===== src/rtl/s2p_pkg.sv =====
// Shared types and helpers for the comma-aligned serial-to-parallel deserializer.
package s2p_pkg;

   typedef enum logic [1:0] {
      HUNT   = 2'd0,
      ALIGN  = 2'd1,
      LOCKED = 2'd2
   } s2p_state_e;

   localparam logic [7:0] COMMA_DEFAULT = 8'hBC;

   // Bits needed to hold 0..max_val, never less than one bit
   function automatic int unsigned cnt_width(input int unsigned max_val);
      return (max_val < 1) ? 1 : $clog2(max_val + 1);
   endfunction

endpackage


===== src/rtl/s2p_comma_detect.sv =====
// Serial shift register with combinational next-window and comma match.
module s2p_comma_detect
   import s2p_pkg::*;
#(
   parameter int unsigned      WIDTH     = 8,
   parameter logic [WIDTH-1:0] COMMA     = WIDTH'(COMMA_DEFAULT),
   parameter bit               MSB_FIRST = 1'b0
) (
   input  logic             clk,
   input  logic             reset_L,
   input  logic             bit_i,
   output logic [WIDTH-1:0] nxt_c_o,
   output logic             comma_hit_c_o
);

   logic [WIDTH-1:0] sr_q;

   // Window as it will look after this edge; bit order selects shift direction
   generate
      if (MSB_FIRST) begin : g_msb
         assign nxt_c_o = {sr_q[WIDTH-2:0], bit_i};
      end else begin : g_lsb
         assign nxt_c_o = {bit_i, sr_q[WIDTH-1:1]};
      end
   endgenerate

   assign comma_hit_c_o = (nxt_c_o == COMMA);

   // Shift register advances on every edge regardless of alignment state
   always_ff @(posedge clk or negedge reset_L) begin
      if (!reset_L) begin
         sr_q <= '0;
      end else begin
         sr_q <= nxt_c_o;
      end
   end

endmodule


===== src/rtl/serial_to_parallel_sync.sv =====
// Comma-aligned deserializer: hunt, confirm alignment, then emit strobed words.
module serial_to_parallel_sync
   import s2p_pkg::*;
#(
   parameter int unsigned      WIDTH      = 8,
   parameter logic [WIDTH-1:0] COMMA      = WIDTH'(COMMA_DEFAULT),
   parameter int unsigned      LOCK_COUNT = 4,
   parameter int unsigned      LOS_COUNT  = 4,
   parameter bit               MSB_FIRST  = 1'b0
) (
   input  logic             clk,
   input  logic             reset_L,
   input  logic             data_in,
   output logic [WIDTH-1:0] data_out,
   output logic             valid_out,
   output logic             word_stb,
   output logic             locked
);

   localparam int unsigned       BIT_W    = $clog2(WIDTH);
   localparam int unsigned       LOCK_W   = cnt_width(LOCK_COUNT);
   localparam int unsigned       ERR_W    = cnt_width(LOS_COUNT);
   localparam logic [BIT_W-1:0]  BIT_LAST = BIT_W'(WIDTH - 1);
   localparam logic [LOCK_W-1:0] LOCK_MAX = LOCK_W'(LOCK_COUNT);
   localparam logic [ERR_W-1:0]  ERR_MAX  = ERR_W'(LOS_COUNT);

   s2p_state_e        state_q, state_d;
   logic [BIT_W-1:0]  bit_cnt_q, bit_cnt_d;
   logic [LOCK_W-1:0] lock_cnt_q, lock_cnt_d;
   logic [ERR_W-1:0]  err_cnt_q, err_cnt_d;
   logic [WIDTH-1:0]  data_out_q, data_out_d;
   logic              valid_q, valid_d;
   logic              stb_q, stb_d;
   logic              locked_q, locked_d;

   logic [WIDTH-1:0]  nxt;
   logic              comma_hit;
   logic              boundary;

   s2p_comma_detect #(
      .WIDTH     (WIDTH),
      .COMMA     (COMMA),
      .MSB_FIRST (MSB_FIRST)
   ) u_detect (
      .clk           (clk),
      .reset_L       (reset_L),
      .bit_i         (data_in),
      .nxt_c_o       (nxt),
      .comma_hit_c_o (comma_hit)
   );

   assign boundary = (bit_cnt_q == BIT_LAST);

   // Next-state, counters and output words; everything holds unless changed below
   always_comb begin
      state_d    = state_q;
      bit_cnt_d  = bit_cnt_q;
      lock_cnt_d = lock_cnt_q;
      err_cnt_d  = err_cnt_q;
      data_out_d = data_out_q;
      valid_d    = valid_q;
      stb_d      = 1'b0;
      locked_d   = locked_q;

      unique case (state_q)
         HUNT: begin
            if (comma_hit) begin
               bit_cnt_d  = '0;
               lock_cnt_d = LOCK_W'(1);
               if (LOCK_COUNT == 1) begin
                  state_d   = LOCKED;
                  err_cnt_d = '0;
                  locked_d  = 1'b1;
               end else begin
                  state_d = ALIGN;
               end
            end
         end

         ALIGN: begin
            bit_cnt_d = boundary ? '0 : bit_cnt_q + BIT_W'(1);
            if (boundary) begin
               if (comma_hit) begin
                  if (lock_cnt_q != LOCK_MAX) begin
                     lock_cnt_d = lock_cnt_q + LOCK_W'(1);
                  end
                  if (lock_cnt_q >= LOCK_MAX - LOCK_W'(1)) begin
                     state_d   = LOCKED;
                     err_cnt_d = '0;
                     locked_d  = 1'b1;
                  end
               end else begin
                  state_d    = HUNT;
                  lock_cnt_d = '0;
                  bit_cnt_d  = '0;
               end
            end
         end

         LOCKED: begin
            bit_cnt_d = boundary ? '0 : bit_cnt_q + BIT_W'(1);
            if (boundary) begin
               data_out_d = nxt;
               stb_d      = 1'b1;
               valid_d    = !comma_hit;
               if (comma_hit) begin
                  err_cnt_d = '0;
               end
            end else if (comma_hit && (LOS_COUNT != 0)) begin
               // Misaligned comma: drop lock once enough have been seen in a row
               if (err_cnt_q >= ERR_MAX - ERR_W'(1)) begin
                  state_d    = HUNT;
                  locked_d   = 1'b0;
                  valid_d    = 1'b0;
                  data_out_d = '0;
                  bit_cnt_d  = '0;
                  lock_cnt_d = '0;
                  err_cnt_d  = '0;
               end else begin
                  err_cnt_d = err_cnt_q + ERR_W'(1);
               end
            end
         end

         default: begin
            state_d    = HUNT;
            bit_cnt_d  = '0;
            lock_cnt_d = '0;
            err_cnt_d  = '0;
            data_out_d = '0;
            valid_d    = 1'b0;
            locked_d   = 1'b0;
         end
      endcase
   end

   // State, counter and output registers
   always_ff @(posedge clk or negedge reset_L) begin
      if (!reset_L) begin
         state_q    <= HUNT;
         bit_cnt_q  <= '0;
         lock_cnt_q <= '0;
         err_cnt_q  <= '0;
         data_out_q <= '0;
         valid_q    <= 1'b0;
         stb_q      <= 1'b0;
         locked_q   <= 1'b0;
      end else begin
         state_q    <= state_d;
         bit_cnt_q  <= bit_cnt_d;
         lock_cnt_q <= lock_cnt_d;
         err_cnt_q  <= err_cnt_d;
         data_out_q <= data_out_d;
         valid_q    <= valid_d;
         stb_q      <= stb_d;
         locked_q   <= locked_d;
      end
   end

   assign data_out  = data_out_q;
   assign valid_out = valid_q;
   assign word_stb  = stb_q;
   assign locked    = locked_q;

endmodule

===== config.mk =====
export PLATFORM = asap7
export DESIGN_NAME = serial_to_parallel_sync
export DESIGN_NICKNAME = d
export VERILOG_FILES = /design/src/rtl/s2p_pkg.sv /design/src/rtl/s2p_comma_detect.sv /design/src/rtl/serial_to_parallel_sync.sv
export SDC_FILE = /design/constraint.sdc
export NUM_CORES = 1
export LEC_CHECK = 0
export ABC_AREA = 1
export BUFFER_PORTS_ARGS = -buffer_cell BUFx2_ASAP7_75t_R
export CAP_MARGIN = 20
export CORE_AREA = 3 3 9.9 10.1
export CORNER = TC
export DETAILED_ROUTE_END_ITERATION = 12
export DIE_AREA = 0 0 12.9 13.1
export PLACE_DENSITY = 0.75
export SLEW_MARGIN = 20
export SYNTH_ARGS = -nofsm -noshare
export SYNTH_HDL_FRONTEND = slang
export SYNTH_SLANG_ARGS = --single-unit

===== constraint.sdc =====
# times in ps, capacitances in fF
create_clock -name clk -period 247 [get_ports clk]
set_clock_uncertainty 15 [all_clocks]
set_input_delay 49.4 -clock clk [delete_from_list [all_inputs] [get_ports clk]]
set_output_delay 49.4 -clock clk [all_outputs]
set_load 1 [all_outputs]

# Word-level counts from Yosys, hierarchy flattened
# Index checks and enable logic that the tools add are counted.
# op_classes
addsub,3
mul,0
n_div,0
n_lt_le_gt_ge,2
n_eq_ne,16
shifts,0
muxes,46
n_bitwise,2
n_reduce_logical,8
# ops
op,n
3-bit 2-to-1 mux,20
3-bit case mux with 3 select lines,3
8-bit 2-to-1 mux,3
8-bit case mux with 2 select lines,1
"3-bit != test, second input constant",5
2-bit 2-to-1 mux,7
"2-bit != test, second input constant",7
6-bit AND reduction,2
"3-bit by 1-bit adder with 3-bit output, second input constant",3
1-bit 2-to-1 mux,9
"8-bit == test, second input constant",1
7-bit AND reduction,1
"3-bit by 2-bit >= comparator with 1-bit output, second input constant",2
2-bit case mux with 3 select lines,1
5-bit AND reduction,1
"3-bit == test, second input constant",1
1-bit case mux with 3 select lines,1
3-bit AND reduction,1
"2-bit by 1-bit == test with 1-bit output, second input constant",1
"2-bit == test, second input constant",1
2-bit logical NOT,1
1-bit NOT,2
1-bit case mux with 2 select lines,1
2-bit OR reduction,1
1-bit logical NOT,1
# totals
regBits,30
latch_bits,0
mem_bits_rw,0
mem_bits_ro,0
out_inout_bits,11
wordCells,86
n_memories,0

# Logic depth before layout (Yosys ltp)
# Gate-level depths: netlist (run 1).
# depth
word_depth,6
ltp_mapped,9
ltp_nobuf,9

# Cells and area by module
# A second synthesis (run 1) with hierarchy kept.
# hier_totals
hier_cells,166
hier_area_um2,23.357
# by_module_without_submodules
module,instances,cells_each,area_per_inst_um2,seq_area_each_um2
serial_to_parallel_sync,1,143,19.318,7.961
s2p_comma_detect,1,23,4.039,2.654

# Worst setup path after synthesis (run 1)
# No wires, ideal clock.
# synth_path
path_kind,reg-to-reg
from,register state_q[0]
to,"register data_out_q[0], in the netlist data_out[0]"
arrival_time_ps,241.0
t_required_ps,213.1
setup_slack_ps,-27.9
stages_incl_launch_ff,8
path_buffers,0
cell_sequence,DFFASRHQNx1 -> INVx4 -> NOR2x2 -> INVx4 -> NOR2x2 -> AOI21x1 -> OAI21x1 -> AO21x2
# synth_via
elab_chain_len,4
elab_cells_between_ends,9
# synth_lines
item,line_no,source
"start, declared",serial_to_parallel_sync.sv:27,"s2p_state_e state_q, state_d;"
"start signal, assigned",serial_to_parallel_sync.sv:149,state_q <= state_d;
2-bit by 1-bit == test with 1-bit output / 2-bit logical NOT (equally long branches),serial_to_parallel_sync.sv:65,unique case (state_q)
2-bit OR reduction (no source line),n/a,
1-bit NOT (no source line),n/a,
3-bit AND reduction (no source line),n/a,
"end signal, assigned",serial_to_parallel_sync.sv:153,data_out_q <= data_out_d;
"end, declared",serial_to_parallel_sync.sv:31,"logic [WIDTH-1:0] data_out_q, data_out_d;"
# Parallel ways exist; a longest one is shown, timed or not.
# A chain may end at the register's enable or synchronous reset.

# Final worst setup path (run 1)
# layout_path
from,register u_detect.sr_q[2]
to,"register data_out_q[5], in the netlist data_out[5]"
# layout_via
elab_chain_len,3
# layout_lines
item,line_no,source
"start, declared",s2p_comma_detect.sv:16,logic [WIDTH-1:0] sr_q;
"start signal, assigned",s2p_comma_detect.sv:34,sr_q <= nxt_c_o;
8-bit == test,s2p_comma_detect.sv:27,assign comma_hit_c_o = (nxt_c_o == COMMA);
3-bit != test (no source line),n/a,
3-bit AND reduction (no source line),n/a,
# No other way between the ends.

==> results of run 1 <==
==> state kept, by name, summed over array words and instances (netlist names) <==
signal / cells
data_out: 8
u_detect.sr_q: 7
bit_cnt_q: 3
lock_cnt_q: 3
err_cnt_q: 2
state_q: 2
locked: 1
valid_out: 1
word_stb: 1
==> worst max path at each step <==
stage                          startpoint                        to  slack, ps  depth (start not counted)
2_1_floorplan      state_q[0]$_DFFE_PN0P_   data_out[0]$_DFFE_PN0P_        -27                          7
3_3_place_gp   u_detect.sr_q[2]$_DFF_PN0_   data_out[2]$_DFFE_PN0P_        -10                          6
3_5_place_dp   u_detect.sr_q[2]$_DFF_PN0_   data_out[2]$_DFFE_PN0P_        -16                          6
4_1_cts        u_detect.sr_q[2]$_DFF_PN0_   data_out[6]$_DFFE_PN0P_        -14                          6
5_1_grt        u_detect.sr_q[7]$_DFF_PN0_  err_cnt_q[1]$_DFFE_PN0P_        -23                          9
6_report       u_detect.sr_q[2]$_DFF_PN0_   data_out[5]$_DFFE_PN0P_        -15                          6
==> Yosys cell counts (2+ instances only) <==
master / instances
AND3x1: 9
DFFASRHQNx1: 28
AO21x2: 8
NOR2x1: 14
NAND2x1: 11
OR3x1: 3
NAND2x2: 8
NOR2x2: 8
NAND3x1: 4
XNOR2x2: 2
INVx1: 27
AOI21x1: 10
INVx3: 3
NOR3x1: 3
INVx4: 5
AND2x2: 4
OAI21x1: 13
==> layer usage <==
metal  share of wire [%]  vias up  GRT usage, %
M1                     -      671             -
M3                    55       63          7.79
M7                     0        -             0
M6                     0        0             0
M5                   1.5        0         0.682
M2                    37      934          6.99
M4                   6.9       10         0.730
==> per-stage QoR <==
stage,setup TNS (ps),instances,utilization [%],power [mW],worst slack [ps]
global placement,-99.9,296,67.8,0.143,-10.3
detailed placement,-188,296,67.8,0.143,-15.9
floorplan,-432,196,-,0.129,-27.4
global route,-344,307,70.8,0.203,-22.7
finish,-185,307,70.8,0.197,-14.7
CTS,-186,305,70.3,0.198,-14.1
==> area by class of cell <==
cell class	count	area share, %
multi-input cells	103	36.6
flip-flops and latches	28	32.4
repair buffers	58	16.1
inverters	36	5.87
well taps	50	4.45
tie cells	28	3.73
clock buffers	3	0.667
clock inverters	1	0.222
==> repair_timing <==
item | CTS | global route
pin swaps | 21 | 10
endpoints found under the setup margin | 20 | 20
hold buffers | 2 | 0
resized for setup | 7 | 1
cloned | 1 | 0
setup buffers | 2 | 2
hold endpoints to repair | 29 | 0
==> cell usage in the layout (no fill, tap or decap), drive strengths merged <==
| cell type | instances |
|---|---|
| INV | 37 |
| AND3 | 9 |
| XNOR2 | 2 |
| AOI21 | 10 |
| NOR2 | 22 |
| OR4 | 1 |
| NAND2 | 19 |
| OA21 | 1 |
| XOR2 | 1 |
| OR3 | 3 |
| NOR3 | 4 |
| TIEHI | 28 |
| BUF | 61 |
| OAI21 | 14 |
| DFFASRHQN | 28 |
| AND2 | 4 |
| NAND3 | 4 |
| AO21 | 9 |
==> kinds of logic (layout without fill, tap and decap cells) <==
kind of cell,after synthesis,after routing,share of synthesized area [%]
buffers and inverters,38,98,8.45
XOR/XNOR,3,3,1.98
flip-flops,28,28,43.6
AO/OA/AOI/OAI,33,34,15.2
AND/OR/NAND/NOR,66,66,30.6
other,1,28,0.180
==> power groups by stage <==
stage	clock network (mW)	logic [mW]	registers, mW
6_report	0.0565	0.0334	0.107
5_1_grt	0.0602	0.0355	0.107
4_1_cts	0.0573	0.0334	0.107
3_5_place_dp	0	0.0327	0.110
3_3_place_gp	0	0.0322	0.110
2_1_floorplan	0	0.0179	0.111
==> worst max-delay path, stage by stage, from the launching register on <==
cell	delay, ps
DFFASRHQNx1	79
NAND2x2	25
NOR2x2	18
NAND2x2	25
AOI21x1	25
OAI21x1	32
AO21x2	27
==> results.md, run 1 <==
* Syn avg cell area at 0.144 um2
* Vias in the first global route at 1,695
* Switching Share at 32.4%
* Max-slew violation count at 0
* Leakage power at 29.5 nW
* Clk pwr share at 28.7%
* DR iter-0 viols at 34
* DIE WIDTH at 12.9 um
* Worst-margin pin slew at 124 ps
* CP required at 271 ps
* FF+latch area at 10.6 um2
* Inserted Clock Buffers at 3
* Asr flop ratio synth at 100%
* R2R Setup Slk at -15 ps
* # fillers at 222
* IO Pins at 14
* Unique masters post-synth at 26
* Setup ws final at -14.7 ps
* CP Launch Type: flop
* CTS Root Buffer Type: BUFx2
* Placed Area at 31.4 um2
* Final period util at 106%
* Clock Latency Late Sink at 53 ps
* CP arrival at 286 ps
* Crit Reg-Reg Endpoint: data_out[5]$_DFFE_PN0P_
* Worst hold margin at 6.23 ps
* Post-synth top area share at 43.6%
* First-pass GRT wire length at 755 um
* Die H at 13.1 um
* Vias per inst at 5.47
* Post-route ant nets at 0
* Number of port buffers at 13
* Internal power at 0.133 mW
* Final nets at 261
* Multi-input gate area at 12.0 um2
* Final setup fails at 19
* Initial core utilization at 52.5%
* Layout cell share with drive strength beyond 1 at 42.4%
* Peak supply drop at 2130 uV
* M2 Wirelength at 165 um
* Sequential element share of the synthesized area at 43.6%
* Hpwl dp at 368 um
* Total congestion overflow at 0
* Worst Hold Class: in2async
* TritonRoute pass-1 iters at 2
* Design area at 32.8 um2
* CTS H-tree lvls at 1
* Drt drc at 0
* Sink Count at 28
* CP Class: reg2reg
* Failing checks: setup timing
* Die Area at 169 um2
* RePlAce Congestion at 0.515
* Status: complete, but fails checks
* Mapped Cells at 169
* Primary FF master, synth: DFFASRHQNx1
* Logic pwr share at 17.0%
* R2r startpoint: u_detect.sr_q[2]$_DFF_PN0_
* CTS clk-pin slew, worst paths at 49 ps
* Slew HR at 61.1%
* Std cell rows at 25
* Seq cells post-synth at 28
* WL M3 at 247 um
* Reg2Reg Depth at 6
* Layout area overhead at 34.8%
* Tot GR Track Use at 3.39%
* Synthesized area at 24.3 um2
* Yosys top cell by area: DFFASRHQNx1
* Endpoints failing hold at 0
* Via Count at 1,678
* Capturing element type of the critical path: flop
* Psw at 0.0637 mW
* CP max FO at 5
* WL final at 452 um
* Yosys warning count at 1
* DR WL M4 at 31 um
* CTS tree: done
* Area contributors post-synth: DFFASRHQNx1, OAI21x1, NOR2x1, INVx1, NAND2x2
* Maxcap violations at 0
* Clock Tree Buf Depth at 2
* RSZ-0062 raised after global routing: true
* PwrDens at 6000 nW/um2
* Inserted Diodes at 0
* Sequential cell fraction of total power at 54.3%
* Max Fclk at 3.82 GHz
* Min cycle time layout at 262 ps
* Core area at 46.3 um2
* Pin count of the biggest net entering global routing at 29
* Avg WL per Cell at 1.47 um
Power figures use the tool's default switching activity.
==> run 2, diff against run 1 <==
Settings changed: CORE_AREA 3 3 9.9 10.1 to 3 3 9.6 9.8, DIE_AREA 0 0 12.9 13.1 to 0 0 12.6 12.8, PLACE_DENSITY 0.75 to 0.87.
Clock period 247 ps to 260 ps, I/O delays scaled along.
==> results.md, run 2 (synthesis gave the netlist of run 1 again) <==
* Status: complete, but fails checks
* Failing checks: setup timing
* CTS Root Buffer Type: BUFx2
* Most used cell, CP: NAND2x2
* Fin cells at 297 (-3.3%)
* CTS tree: done
* RSZ-0062 raised after global routing: true
* Biggest cell delay along the critical path at 77 ps (-2 ps)
* Endpoints failing hold at 0 (unchanged)
* Max reg flops at 8 (unchanged)
* Number of port buffers at 13 (unchanged)
* Inserted Diodes at 0 (unchanged)
* CP Capture Point: bit_cnt_q[2]$_DFFE_PN0P_
* CP Launch Type: flop
* DIE WIDTH at 12.6 um (-2.3%)
* DR iter-0 viols at 38 (+12%)
* DR WL M4 at 44 um (+42%)
* Die H at 12.8 um (-2.3%)
* Slowest cell on the critical path: DFFASRHQNx1
* Vias in the first global route at 1,518 (-10%)
* CTS clk-pin slew, worst paths at 50 ps (about the same)
* Placed insts at 275 (-7.1%)
* Die Area at 161 um2 (-4.6%)
* Sink Count at 28 (unchanged)
* CP Launch Point: u_detect.sr_q[4]$_DFF_PN0_
* Layout cell share with drive strength beyond 1 at 41.0% (-1.4 points)
* Peak supply drop at 2290 uV (+7.5%)
* Most common cell after layout, fill and taps aside: BUFx3
* Switching Share at 32.3% (-0.083 points)
* Sequential cell fraction of total power at 55.5% (+1.2 points)
* First-pass GRT wire length at 684 um (-9.4%)
* TritonRoute pass-1 iters at 4 (+2)
* WL final at 458 um (+1.3%)
* PwrDens at 5770 nW/um2 (-3.9%)
* Clk pwr share at 28.7% (about the same)
* Hpwl dp at 348 um (-5.3%)
* Uppermost layer routed: M5
* Most frequent cells in the layout: BUFx3, DFFASRHQNx1, TIEHIx1
* Final period util at 101% (-4.8 points)
* Layout area overhead at 30.9%
* Top delay family on crit path: flip-flops
* Logic pwr share at 15.8% (-1.2 points)
* Slew HR at 62.9% (+1.8 points)
* Initial core utilization at 57.4% (+4.9 points)
* CP required at 281 ps (+9 ps)
* CP arrival at 284 ps (-2 ps)
* Max Fclk at 3.80 GHz (-0.52%)
* Reg2Reg Depth at 8 (+2)
* Vias per inst at 5.72 (+4.6%)
* Min cycle time layout at 263 ps (+1.37 ps)
* R2R Setup Slk at -3 ps (+12 ps)
* CP Class: reg2reg
* CP max FO at 4 (-1)
* RePlAce Congestion at 0.508 (-1.4%)
* Avg WL per Cell at 1.54 um (+4.7%)
* Via Count at 1,698 (+1.2%)
* Setup ws final at -3.10 ps (+11.6 ps)
* WL M3 at 245 um (-0.81%)
* M2 Wirelength at 160 um (-3.0%)
* Final setup fails at 6 (-13)
* Maxcap violations at 0 (unchanged)
* Total congestion overflow at 0 (unchanged)
* Pin count of the biggest net entering global routing at 29 (unchanged)
* CTS H-tree lvls at 1 (unchanged)
* Worst hold margin at 9.50 ps (+3.27 ps)
* Leakage power at 27.4 nW (-7.1%)
* Std cell rows at 24 (-4.0%)
* Drt drc at 0 (unchanged)
* Crit path buf inv count at 2 (+2)
* Inserted Clock Buffers at 3 (unchanged)
* Internal power at 0.124 mW (-6.5%)
* Worst Hold Class: in2async
* Core area at 42.3 um2 (-8.5%)
* IO Pins at 14 (unchanged)
* Post-route ant nets at 0 (unchanged)
* CP Cell Sequence: INVx3 > NAND2x2 > NOR2x2 > NAND2x2 > AOI21x1 > BUFx3 > AND2x4 > OAI21x1
* Clock Tree Buf Depth at 2 (unchanged)
* Capturing element type of the critical path: flop
* Max-slew violation count at 0 (unchanged)
* R2r startpoint: u_detect.sr_q[4]$_DFF_PN0_
* Final nets at 253 (-3.1%)
* Crit Reg-Reg Endpoint: bit_cnt_q[2]$_DFFE_PN0P_
* Worst-margin pin slew at 119 ps (-5.77 ps)
* Fin Setup TNS at -10.3 ps (+175 ps)
* Levels on crit path at 8 (+2)
* Clock Latency Late Sink at 53 ps (about the same)
* Psw at 0.0593 mW (-6.9%)
* Tot GR Track Use at 3.14% (-0.26 points)
## run 2: final cells by class
cell class | count | area, um2
Clock buffer | 3 | 0.219
Sequential cell | 28 | 10.6
Multi-Input combinational cell | 103 | 12.1
Inverter | 36 | 1.92
Fill cell | 196 | 10.5
Tap cell | 48 | 1.40
Clock inverter | 1 | 0.0729
Timing Repair Buffer | 50 | 4.32
Tie cell | 28 | 1.22
## run 2: power groups by stage
| stage | Combinational, mW | Sequential (mW) | Clock, mW |
|---|---|---|---|
| 6_report | 0.0290 | 0.102 | 0.0528 |
| 3_5_place_dp | 0.0255 | 0.105 | 0 |
| 3_3_place_gp | 0.0253 | 0.105 | 0 |
| 2_1_floorplan | 0.0170 | 0.105 | 0 |
| 5_1_grt | 0.0308 | 0.102 | 0.0567 |
| 4_1_cts | 0.0267 | 0.102 | 0.0530 |
## run 2: layer usage
metal  up-vias  GRT usage, %
M7           -             0
M6           0             0
M5           0         0.574
M4          10         0.821
M3          95          6.74
M2         938          6.86
M1         655             -
## run 2: worst min-delay path by stage
stage                          startpoint  cells past startpoint                          to
detailed placement  valid_out$_DFFE_PN0P_                      1       valid_out$_DFFE_PN0P_
global placement    valid_out$_DFFE_PN0P_                      1       valid_out$_DFFE_PN0P_
finish                            reset_L                      2  u_detect.sr_q[1]$_DFF_PN0_
CTS                               reset_L                      2  u_detect.sr_q[1]$_DFF_PN0_
floorplan                         reset_L                      0    bit_cnt_q[0]$_DFFE_PN0P_
global route                      reset_L                      2  u_detect.sr_q[1]$_DFF_PN0_
## run 2: metrics by stage
step                instance area, um2  power (mW)  utilization [%]  setup slack, ps
floorplan                         25.5       0.122                -            -14.9
global placement                  29.6       0.131             69.8            -1.10
detailed placement                29.6       0.131             69.8            -7.21
CTS                               30.5       0.182             72.0            -1.93
global route                      31.8       0.190             75.2            -11.0
finish                            31.8       0.184             75.2            -3.10
## run 2: worst register-to-register path, delay by kind of cell (launching register included)
| family | cells | stage delay [ps] |
|---|---|---|
| flops | 1 | 77 |
| simple gates | 4 | 74 |
| buf+inv | 2 | 42 |
| compound gates | 2 | 38 |
## run 2: repair_timing
item | 4_1_cts | 5_1_grt
pin swaps | 2 | 18
resized for setup | 2 | 7
endpoints found under the setup margin | 5 | 20
cloned | 0 | 1
setup buffers | 4 | 10
hold buffers | 3 | 0
hold endpoints to repair | 29 | 0
==> run 3, diff against run 2 <==
Settings changed: MAX_ROUTING_LAYER set to M5.
==> results.md, run 3 (synthesis gave the netlist of run 1 again) <==
* CTS Root Buffer Type: BUFx2
* Final period util at 100% (-0.80 points)
* Vias in the first global route at 1,529 (+0.72%)
* CP Capture Point: bit_cnt_q[2]$_DFFE_PN0P_
* Pin count of the biggest net entering global routing at 29 (unchanged)
* Maxcap violations at 0 (unchanged)
* Biggest cell delay along the critical path at 88 ps (+11 ps)
* FF+latch area at 10.6 um2 (unchanged)
* Layout area overhead at 31.0% (about the same)
* Slew HR at 63.1% (+0.16 points)
* CP required at 281 ps (about the same)
* First-pass GRT wire length at 699 um (+2.2%)
* CP Launch Point: state_q[0]$_DFFE_PN0P_
* Crit path buf inv count at 3 (+1)
* Final nets at 253 (unchanged)
* Clk pwr share at 29.1% (+0.4 points)
* Crit Reg-Reg Endpoint: bit_cnt_q[2]$_DFFE_PN0P_
* Total congestion overflow at 0 (unchanged)
* # fillers at 185 (-5.6%)
* Number of port buffers at 13 (unchanged)
* CP arrival at 282 ps (-2 ps)
* Min cycle time layout at 261 ps (-2.09 ps)
* Levels on crit path at 8 (unchanged)
* Slowest cell on the critical path: DFFASRHQNx1
* Die Area at 161 um2 (unchanged)
* CTS clk-pin slew, worst paths at 50 ps (about the same)
* CTS tree: done
* Core area at 42.3 um2 (unchanged)
* Capturing element type of the critical path: flop
* Dpl ws at -4.41 ps (+2.80 ps)
* Initial core utilization at 57.4% (unchanged)
* Inserted Clock Buffers at 3 (unchanged)
* Final setup fails at 1 (-5)
* Layout cell share with drive strength beyond 1 at 41.0% (unchanged)
* RSZ-0062 raised after global routing: true
* Sink Count at 28 (unchanged)
* RePlAce Congestion at 0.543 (+6.9%)
* Tot GR Track Use at 4.17% (+1.0 points)
* Inserted Diodes at 0 (unchanged)
* Clock Tree Buf Depth at 2 (unchanged)
* Max-slew violation count at 0 (unchanged)
* TritonRoute pass-1 iters at 3 (-1)
* Total Power at 0.183 mW (-0.14%)
* Max Fclk at 3.83 GHz (+0.80%)
* Switching Share at 32.5% (+0.21 points)
* PwrDens at 5760 nW/um2 (-0.19%)
* WL final at 443 um (-3.3%)
* Multi-input gate area at 12.1 um2 (unchanged)
* Hpwl dp at 350 um (+0.34%)
* Internal power at 0.124 mW (-0.45%)
* Clock Latency Late Sink at 54 ps (about the same)
* Reg2Reg Depth at 8 (unchanged)
* CP max FO at 4 (unchanged)
* CP Cell Sequence: INVx4 > NOR2x2 > INVx4 > NOR2x2 > AOI21x1 > BUFx3 > AND2x4 > OAI21x1
* Peak supply drop at 2060 uV (-9.9%)
* Drt drc at 0 (unchanged)
* Post-route ant nets at 0 (unchanged)
* Vias per inst at 5.53 (-3.4%)
* DIE WIDTH at 12.6 um (unchanged)
* Most common cell after layout, fill and taps aside: BUFx3
* Worst hold margin at 9.66 ps (+0.152 ps)
* Top delay family on crit path: flip-flops
* DR iter-0 viols at 59 (+55%)
* Sequential cell fraction of total power at 55.5% (about the same)
* CP Class: reg2reg
* Logic pwr share at 15.4% (-0.4 points)
* Fin cells at 297 (unchanged)
* Worst Hold Class: in2async
* Status: complete, but fails checks
* Die H at 12.8 um (unchanged)
* R2R Setup Slk at -1 ps (+2 ps)
* Max reg flops at 8 (unchanged)
* Setup ws final at -1.01 ps (+2.09 ps)
* Via Count at 1,641 (-3.4%)
* IO Pins at 14 (unchanged)
* Most frequent cells in the layout: BUFx3, DFFASRHQNx1, TIEHIx1
* CTS H-tree lvls at 1 (unchanged)
* Avg WL per Cell at 1.49 um (-3.3%)
* Leakage power at 27.8 nW (+1.2%)
* Failing checks: setup timing
* CP Launch Type: flop
* Psw at 0.0596 mW (+0.49%)
* Placed insts at 276 (+0.36%)
* Endpoints failing hold at 0 (unchanged)
* R2r startpoint: state_q[0]$_DFFE_PN0P_
* Std cell rows at 24 (unchanged)
* Worst-margin pin slew at 118 ps (-0.507 ps)
==> run 3: cell count changes in the layout (fill, tap and decap cells not counted) <==
| cell | previous run | this run |
|---|---|---|
| INVx2 | 3 | 4 |
| NOR2x1 | 12 | 13 |
| AND2x4 | 2 | 3 |
| NOR2x2 | 10 | 9 |
| INVx1 | 25 | 24 |
| AND2x2 | 2 | 1 |
==> run 3: how the worst min path moves through the flow <==
| stage | from | to | cells past startpoint |
|---|---|---|---|
| 2_1_floorplan | reset_L | bit_cnt_q[0]$_DFFE_PN0P_ | 0 |
| 3_3_place_gp | valid_out$_DFFE_PN0P_ | valid_out$_DFFE_PN0P_ | 1 |
| 3_5_place_dp | valid_out$_DFFE_PN0P_ | valid_out$_DFFE_PN0P_ | 1 |
| 4_1_cts | data_in | u_detect.sr_q[7]$_DFF_PN0_ | 2 |
| 5_1_grt | reset_L | data_out[7]$_DFFE_PN0P_ | 2 |
| 6_report | reset_L | data_out[7]$_DFFE_PN0P_ | 2 |
==> run 3: final cells by class <==
class,count,area share [%]
timing repair buffer,50,13.5
clock inverter,1,0.229
tie,28,3.84
inverter,36,6.09
clock buffer,3,0.686
sequential,28,33.3
multi-input combinational,103,37.9
tap,48,4.39
==> run 3: power by group through the flow <==
stage / clock [mW] / combinational (mW) / sequential [mW]
2_1_floorplan: 0 / 0.0170 / 0.105
3_3_place_gp: 0 / 0.0256 / 0.105
3_5_place_dp: 0 / 0.0259 / 0.105
4_1_cts: 0.0527 / 0.0269 / 0.102
5_1_grt: 0.0569 / 0.0299 / 0.102
6_report: 0.0534 / 0.0282 / 0.102
==> run 3: stage by stage <==
| step | cell area, um2 | util, % | TNS (ps) |
|---|---|---|---|
| floorplan | 25.5 | - | -179 |
| global placement | 29.6 | 70.0 | -1.78 |
| detailed placement | 29.6 | 70.0 | -7.55 |
| CTS | 30.5 | 71.9 | -5.51 |
| global route | 31.9 | 75.2 | -90.0 |
| finish | 31.9 | 75.2 | -1.01 |
==> run 3: what timing repair did <==
| action | 4_1_cts | 5_1_grt |
|---|---|---|
| endpoints found under the hold margin | 29 | 1 |
| setup endpoints to repair | 7 | 20 |
| hold buffers | 2 | 1 |
| setup buffers | 3 | 10 |
| resized for setup | 2 | 8 |
| cloned | 0 | 1 |
| pin swaps | 0 | 16 |
==> run 3: routing by layer <==
metal	wire, um	up-vias	global-route usage (%)
M1	-	655	-
M2	162	904	7.09
M3	238	70	6.75
M4	30	12	0.749
M5	12	0	0.774
M6	0	0	-
M7	0	-	-
